[config.mk]
export PLATFORM = asap7
export DESIGN_NAME = riscv_v_uop_sequencer_flat
export DESIGN_NICKNAME = d
export VERILOG_FILES = /design/src/rtl/riscv_v_uop_sequencer_pkg.sv /design/src/rtl/riscv_v_uop_sequencer_if.sv /design/src/rtl/riscv_v_uop_sequencer_tail_mask_gen.sv /design/src/rtl/riscv_v_uop_sequencer.sv /design/src/flat_wrapper.sv
export SDC_FILE = /design/constraint.sdc
export NUM_CORES = 1
export LEC_CHECK = 0
export ABC_AREA = 1
export BUFFER_PORTS_ARGS = -buffer_cell BUFx2_ASAP7_75t_R
export CAP_MARGIN = 30
export CELL_PAD_IN_SITES_DETAIL_PLACEMENT = 1
export CELL_PAD_IN_SITES_GLOBAL_PLACEMENT = 2
export CORE_MARGIN = 0.5
export CORE_UTILIZATION = 38
export CORNER = TC
export CTS_CLUSTER_SIZE = 8
export DETAILED_ROUTE_END_ITERATION = 10
export PLACE_DENSITY_LB_ADDON = 0.1
export SLEW_MARGIN = 20
export SYNTH_ARGS = -nofsm -noshare
export SYNTH_HDL_FRONTEND = slang
export SYNTH_SLANG_ARGS = --single-unit
[constraint.sdc]
# times in ps, capacitances in fF
create_clock -name clk -period 540 [get_ports clk]
set_input_delay 27 -clock clk [delete_from_list [all_inputs] [get_ports clk]]
set_output_delay 27 -clock clk [all_outputs]
set_load 0.5 [all_outputs]
[src/rtl/riscv_v_uop_sequencer_pkg.sv]
// Shared types for the vector uop sequencer: SEW encoding, FSM states, elements-per-uop helper.
// Pure declarations; no latency or backpressure of its own.
package riscv_v_pkg;

    typedef enum logic [1:0] {
        E8  = 2'd0,
        E16 = 2'd1,
        E32 = 2'd2,
        E64 = 2'd3
    } sew_e;

    typedef enum logic {
        IDLE = 1'b0,
        RUN  = 1'b1
    } seq_state_e;

    // Elements of width SEW that fit in one lane word.
    function automatic int epu_f(input sew_e sew, input int data_w);
        return data_w >> (3 + int'(sew));
    endfunction

endpackage

[src/rtl/riscv_v_uop_sequencer_if.sv]
// Instruction-in / uop-out bundle of the sequencer; slave = sequencer, master = issuer and lane.
// Both directions use valid/ready; the master must hold payload while valid && !ready.
interface riscv_v_uop_sequencer_if
    import riscv_v_pkg::*;
#(
    parameter int VLEN   = 128,
    parameter int DATA_W = 64,
    parameter int TAG_W  = 4
);
    localparam int VL_W   = $clog2(VLEN) + 1;
    localparam int UIDX_W = $clog2(VLEN * 8 / DATA_W);
    localparam int BE_W   = DATA_W / 8;

    logic              in_valid;
    logic              in_ready;
    logic [VL_W-1:0]   in_vl;
    sew_e              in_sew;
    logic [TAG_W-1:0]  in_tag;

    logic              out_valid;
    logic              out_ready;
    logic [UIDX_W-1:0] out_idx;
    logic              out_first;
    logic              out_last;
    logic [BE_W-1:0]   out_be;
    sew_e              out_sew;
    logic [TAG_W-1:0]  out_tag;

    modport slave (
        input  in_valid, in_vl, in_sew, in_tag, out_ready,
        output in_ready, out_valid, out_idx, out_first, out_last, out_be, out_sew, out_tag
    );

    modport master (
        output in_valid, in_vl, in_sew, in_tag, out_ready,
        input  in_ready, out_valid, out_idx, out_first, out_last, out_be, out_sew, out_tag
    );

endinterface

[src/rtl/riscv_v_uop_sequencer_tail_mask_gen.sv]
// Tail byte-enable mask for a uop: all ones unless last, then the low (rem << sew) bytes.
// Purely combinational, zero latency; no handshake.
module riscv_v_tail_mask_gen
    import riscv_v_pkg::*;
#(
    parameter int VL_W = 8,
    parameter int BE_W = 8
) (
    input  logic [VL_W-1:0] rem,
    input  sew_e            sew,
    input  logic            last,
    output logic [BE_W-1:0] be
);

    logic [VL_W+2:0] nbytes;

    always_comb begin
        nbytes = {3'b000, rem} << sew;
        be     = '0;
        for (int i = 0; i < BE_W; i++) begin
            be[i] = !last || ((VL_W + 3)'(i) < nbytes);
        end
    end

endmodule

[src/rtl/riscv_v_uop_sequencer.sv]
// Splits one vector instruction (vl, SEW) into DATA_W-wide uops; uop 0 appears the cycle after accept.
// Uop outputs hold while out_ready is low; a new instruction is taken only when idle or on the last uop's fire.
module riscv_v_uop_sequencer
    import riscv_v_pkg::*;
#(
    parameter int VLEN   = 128,
    parameter int DATA_W = 64,
    parameter int TAG_W  = 4
) (
    input  logic                    clk,
    input  logic                    rst_n,
    input  logic                    flush,
    riscv_v_uop_sequencer_if.slave  io
);

    localparam int VL_W   = $clog2(VLEN) + 1;
    localparam int UIDX_W = $clog2(VLEN * 8 / DATA_W);
    localparam int BE_W   = DATA_W / 8;

    seq_state_e        state_q, state_d;
    logic [VL_W-1:0]   rem_q,   rem_d;
    logic [UIDX_W-1:0] idx_q,   idx_d;
    sew_e              sew_q,   sew_d;
    logic [TAG_W-1:0]  tag_q,   tag_d;

    logic              out_valid;
    logic              out_last;
    logic              fire;
    logic              in_ready;
    logic              accept;
    logic [VL_W-1:0]   epu;
    logic [BE_W-1:0]   tail_be;

    assign epu       = VL_W'(epu_f(sew_q, DATA_W));
    assign out_valid = (state_q == RUN);
    assign out_last  = out_valid && (rem_q <= epu);
    assign fire      = out_valid && io.out_ready;
    assign in_ready  = !flush && ((state_q == IDLE) || (fire && out_last));
    assign accept    = io.in_valid && in_ready;

    always_comb begin
        state_d = state_q;
        rem_d   = rem_q;
        idx_d   = idx_q;
        sew_d   = sew_q;
        tag_d   = tag_q;
        if (flush) begin
            state_d = IDLE;
            rem_d   = '0;
            idx_d   = '0;
        end else begin
            if (fire) begin
                rem_d = rem_q - epu;
                idx_d = idx_q + 1'b1;
                if (out_last) begin
                    state_d = IDLE;
                    rem_d   = '0;
                    idx_d   = '0;
                end
            end
            // A zero-length instruction is consumed here without producing any uop.
            if (accept) begin
                rem_d = '0;
                idx_d = '0;
                if (io.in_vl != '0) begin
                    state_d = RUN;
                    rem_d   = io.in_vl;
                    sew_d   = io.in_sew;
                    tag_d   = io.in_tag;
                end else begin
                    state_d = IDLE;
                end
            end
        end
    end

    always_ff @(posedge clk or negedge rst_n) begin
        if (!rst_n) begin
            state_q <= IDLE;
            rem_q   <= '0;
            idx_q   <= '0;
            sew_q   <= E8;
            tag_q   <= '0;
        end else begin
            state_q <= state_d;
            rem_q   <= rem_d;
            idx_q   <= idx_d;
            sew_q   <= sew_d;
            tag_q   <= tag_d;
        end
    end

    riscv_v_tail_mask_gen #(
        .VL_W (VL_W),
        .BE_W (BE_W)
    ) u_tail_mask (
        .rem  (rem_q),
        .sew  (sew_q),
        .last (out_last),
        .be   (tail_be)
    );

    // Downstream stage enable is out_valid && out_ready; its flush is tied to the same flush.
    assign io.in_ready  = in_ready;
    assign io.out_valid = out_valid;
    assign io.out_idx   = idx_q;
    assign io.out_first = out_valid && (idx_q == '0);
    assign io.out_last  = out_last;
    assign io.out_be    = out_valid ? tail_be : '0;
    assign io.out_sew   = sew_q;
    assign io.out_tag   = tag_q;

endmodule
[src/flat_wrapper.sv]
// flat-port wrapper written by rule: the top's interface ports become plain ports
module riscv_v_uop_sequencer_flat import riscv_v_pkg::*;
#(
    parameter int VLEN   = 128,
    parameter int DATA_W = 64,
    parameter int TAG_W  = 4
)
  (clk, rst_n, flush, io_in_valid, io_in_vl, io_in_sew, io_in_tag, io_out_ready, io_in_ready, io_out_valid, io_out_idx, io_out_first, io_out_last, io_out_be, io_out_sew, io_out_tag);
  riscv_v_uop_sequencer_if #(.VLEN(VLEN), .DATA_W(DATA_W), .TAG_W(TAG_W)) io_i ();
  input  logic clk;
  input  logic rst_n;
  input  logic flush;
  input wire logic [$bits(io_i.in_valid)-1:0] io_in_valid;
  input wire logic [$bits(io_i.in_vl)-1:0] io_in_vl;
  input wire logic [$bits(io_i.in_sew)-1:0] io_in_sew;
  input wire logic [$bits(io_i.in_tag)-1:0] io_in_tag;
  input wire logic [$bits(io_i.out_ready)-1:0] io_out_ready;
  output wire logic [$bits(io_i.in_ready)-1:0] io_in_ready;
  output wire logic [$bits(io_i.out_valid)-1:0] io_out_valid;
  output wire logic [$bits(io_i.out_idx)-1:0] io_out_idx;
  output wire logic [$bits(io_i.out_first)-1:0] io_out_first;
  output wire logic [$bits(io_i.out_last)-1:0] io_out_last;
  output wire logic [$bits(io_i.out_be)-1:0] io_out_be;
  output wire logic [$bits(io_i.out_sew)-1:0] io_out_sew;
  output wire logic [$bits(io_i.out_tag)-1:0] io_out_tag;
  assign io_i.in_valid = io_in_valid;
  assign io_i.in_vl = io_in_vl;
  assign io_i.in_sew = io_in_sew;
  assign io_i.in_tag = io_in_tag;
  assign io_i.out_ready = io_out_ready;
  assign io_in_ready = io_i.in_ready;
  assign io_out_valid = io_i.out_valid;
  assign io_out_idx = io_i.out_idx;
  assign io_out_first = io_i.out_first;
  assign io_out_last = io_i.out_last;
  assign io_out_be = io_i.out_be;
  assign io_out_sew = io_i.out_sew;
  assign io_out_tag = io_i.out_tag;
  riscv_v_uop_sequencer #(.VLEN(VLEN), .DATA_W(DATA_W), .TAG_W(TAG_W)) u_core (.clk(clk), .rst_n(rst_n), .flush(flush), .io(io_i));
endmodule
==> metrics.txt <==
CP Capture Type output pin; Rows 31; most frequent cell after synthesis NAND2x1; Top Ports just over 40; drt initial violations 6; critical path class reg2out; Sw Share approximately 52%; Place WS 108 ps; R2R Setup Slk ~110 ps; Max-Slew Margin vs Limit between 40% and 50%; endpoints failing setup 0; DP Wirelength 423 um; CP startpoint u_core.io.out_sew[0]; unrepaired setup endpoints after global routing no; CTS resizes 0; setup TNS 0 ps; Worst Hold Class in2async; Tmin final 456 ps; Synth area leader DFFASRHQNx1; largest net degree at the start of global routing 20; fin area ~32 um2; Reg2Reg Depth 11; GR peak layer M2; CTS tree done; Critical Path Fanout Max 13; Worst EP arrival 429 ps; CTS sink cnt 19; ranking of synthesized cells by area DFFASRHQNx1 26%, OAI21x1 15%, NAND2x1 14%; worst path bufs/invs 4; DR WL M3 259 um; Num CTS Buffers 3; H-tree depth 1; fin crit share a little over four fifths; worst vdd ir 1590 uV; Combinational Power Share 69.8%; Crit. path cell count 9; Hold Fails Final Rpt 0; grt ovf 0; worst hold slack 1.20 ps; Final Skew around 4.3 ps; all-layer global routing usage around 7.9%; max-cap violations 0; M2 Resource Use GR about 19%; Clock Tree Buf Depth 2; crit start category flip-flop; Port Buffers 40; height of the chip ~9.5 um; post-synth cell types 30; cell internal pwr about 0.14 mW; final wirelength between 500 and 600 um; register area share after synthesis 26.4%; DR pass1 iterations 3; placed inst area 31.5 um2; Post-CTS Setup Bufs 0; M4 WL post-DR approximately 36 um; GRT M3 Usage approximately 16%; DRC errors left 0; n_diodes 0; CP required 513 ps; Crit-path slowest cell DFFASRHQNx1; worst setup path end io_out_last; first-pass GRT wire length a little under 900 um; Post-Syn Area approximately 27 um2; routability cong. about 0.53; Nets around 300; Avg Cell Area, Syn roughly 0.12 um2; Clk pwr share roughly 7.0%; Via density around 5.5; P_sw about 0.15 mW; PwrDens between 9000 and 10000 nW/um2; Main synth FF type DFFASRHQNx1; synth-to-layout area growth 18.3%; Worst R2R End u_core.rem_q[5]; Clock Tree Root BUFx2; WL/cell approximately 1.5 um; Yosys Warn Count 1; grt M4 use under 10%; sequential share of power between 20% and 30%; Slew Limit Fails 0; share of cells above drive strength 1 between 20% and 30%; Die Wd approximately 9.5 um; CORE AREA 70.5 um2; Worst path top cell family by delay flip-flops; setup ws final about 84 ps; M2 wire length about 230 um; Synth top area share 26.4%; via count of the routed design around 1900; Post-synth ARST share 100%; status complete, no violations; post-synthesis cell count between 200 and 250; Post-DRT Antenna Nets 0; Yosys reg bits 19; cells along the critical path INVx8, NAND2x2, NAND2x2, NAND2x1, AOI21x1, INVx1, AO21x1, INVx1, BUFx2; area of the die about 90 um2; Hold-fix buffers, CTS 7; CTS clk-pin slew, worst paths about 35 ps; worst-margin pin slew between 150 and 200 ps; leak pwr roughly 22 nW; vias in the first global route roughly 2000; critical path's largest stage delay roughly 120 ps; synth cell count leaders 43 x NAND2x1, 38 x INVx1, 36 x OAI21x1, 19 x DFFASRHQNx1, 17 x NOR2x1; worst reg2reg path startpoint u_core.io.out_sew[0]; initial core utilization slightly below 40%; Max Fclk around 2200 MHz; clock latency on the worst-skew pair about 46 ps
## layout make-up
class	count	area (um2)
timing repair buffer	47	3.43
tap	62	1.81
multi-input combinational	155	16.7
inverter	42	2.00
sequential	19	7.20
tie	19	0.831
clock buffer	4	0.292
fill	533	38.2
## layout by cell type, fill, tap and decap left out, types with 2 or more instances in the layout
master,count
INVx1,38
BUFx2,51
OAI21x1,36
OA21x2,4
NOR2x1,17
NAND3x1,4
AO21x1,9
AOI21x1,8
DFFASRHQNx1,19
NOR3x1,2
INVx2,2
NAND2x2,11
AND5x1,2
AND2x2,5
TIEHIx1,19
XOR2x2,5
OR3x1,2
NAND2x1,43
## how the worst min path moves through the flow
stage	startpoint	end	slack, ps	depth (start not counted)
floorplan	rst_n	u_core.io.out_idx[0]	6	0
global placement	rst_n	u_core.io.out_idx[0]	46	1
detailed placement	rst_n	u_core.io.out_sew[1]	46	1
CTS	rst_n	u_core.io.out_idx[0]	3	2
global route	rst_n	u_core.io.out_idx[0]	2	2
finish	rst_n	u_core.io.out_idx[0]	1	2
## flip-flops by register name (all words and copies together), names as in the netlist
signal,cells
u_core.io.out_idx,4
u_core.io.out_sew,2
u_core.io.out_tag,4
u_core.io.out_valid,1
u_core.rem_q,8
## power by group through the flow
stage               Combinational (mW)  Sequential, mW  Clock (mW)
detailed placement               0.208          0.0699           0
global placement                 0.208          0.0702           0
finish                           0.207          0.0686      0.0208
global route                     0.219          0.0698      0.0228
floorplan                        0.194          0.0604           0
CTS                              0.210          0.0687      0.0217
## logic make-up after synthesis
| kind of cell | after synthesis | synth area share [%] |
|---|---|---|
| AO/OA/AOI/OAI | 57 | 23.2 |
| XOR/XNOR | 6 | 3.53 |
| adder cells (fa/ha/maj) | 1 | 0.748 |
| buffers and inverters | 52 | 12.1 |
| flip-flops | 19 | 26.4 |
| other | 1 | 0.160 |
| AND/OR/NAND/NOR | 91 | 33.8 |
## per-layer routing
layer	share of wire (%)	up-vias
M7	0	-
M6	0	0
M5	1.5	0
M4	6.8	17
M3	49	71
M2	42	1023
M1	-	798
## per-stage QoR
stage | instances | power [mW] | util (%)
5_1_grt | 348 | 0.312 | 45.8
3_5_place_dp | 337 | 0.278 | 44.6
4_1_cts | 348 | 0.300 | 45.8
6_report | 348 | 0.296 | 45.8
2_1_floorplan | 245 | 0.255 | -
3_3_place_gp | 337 | 0.278 | 44.6
(Power assumes the default switching activity.)
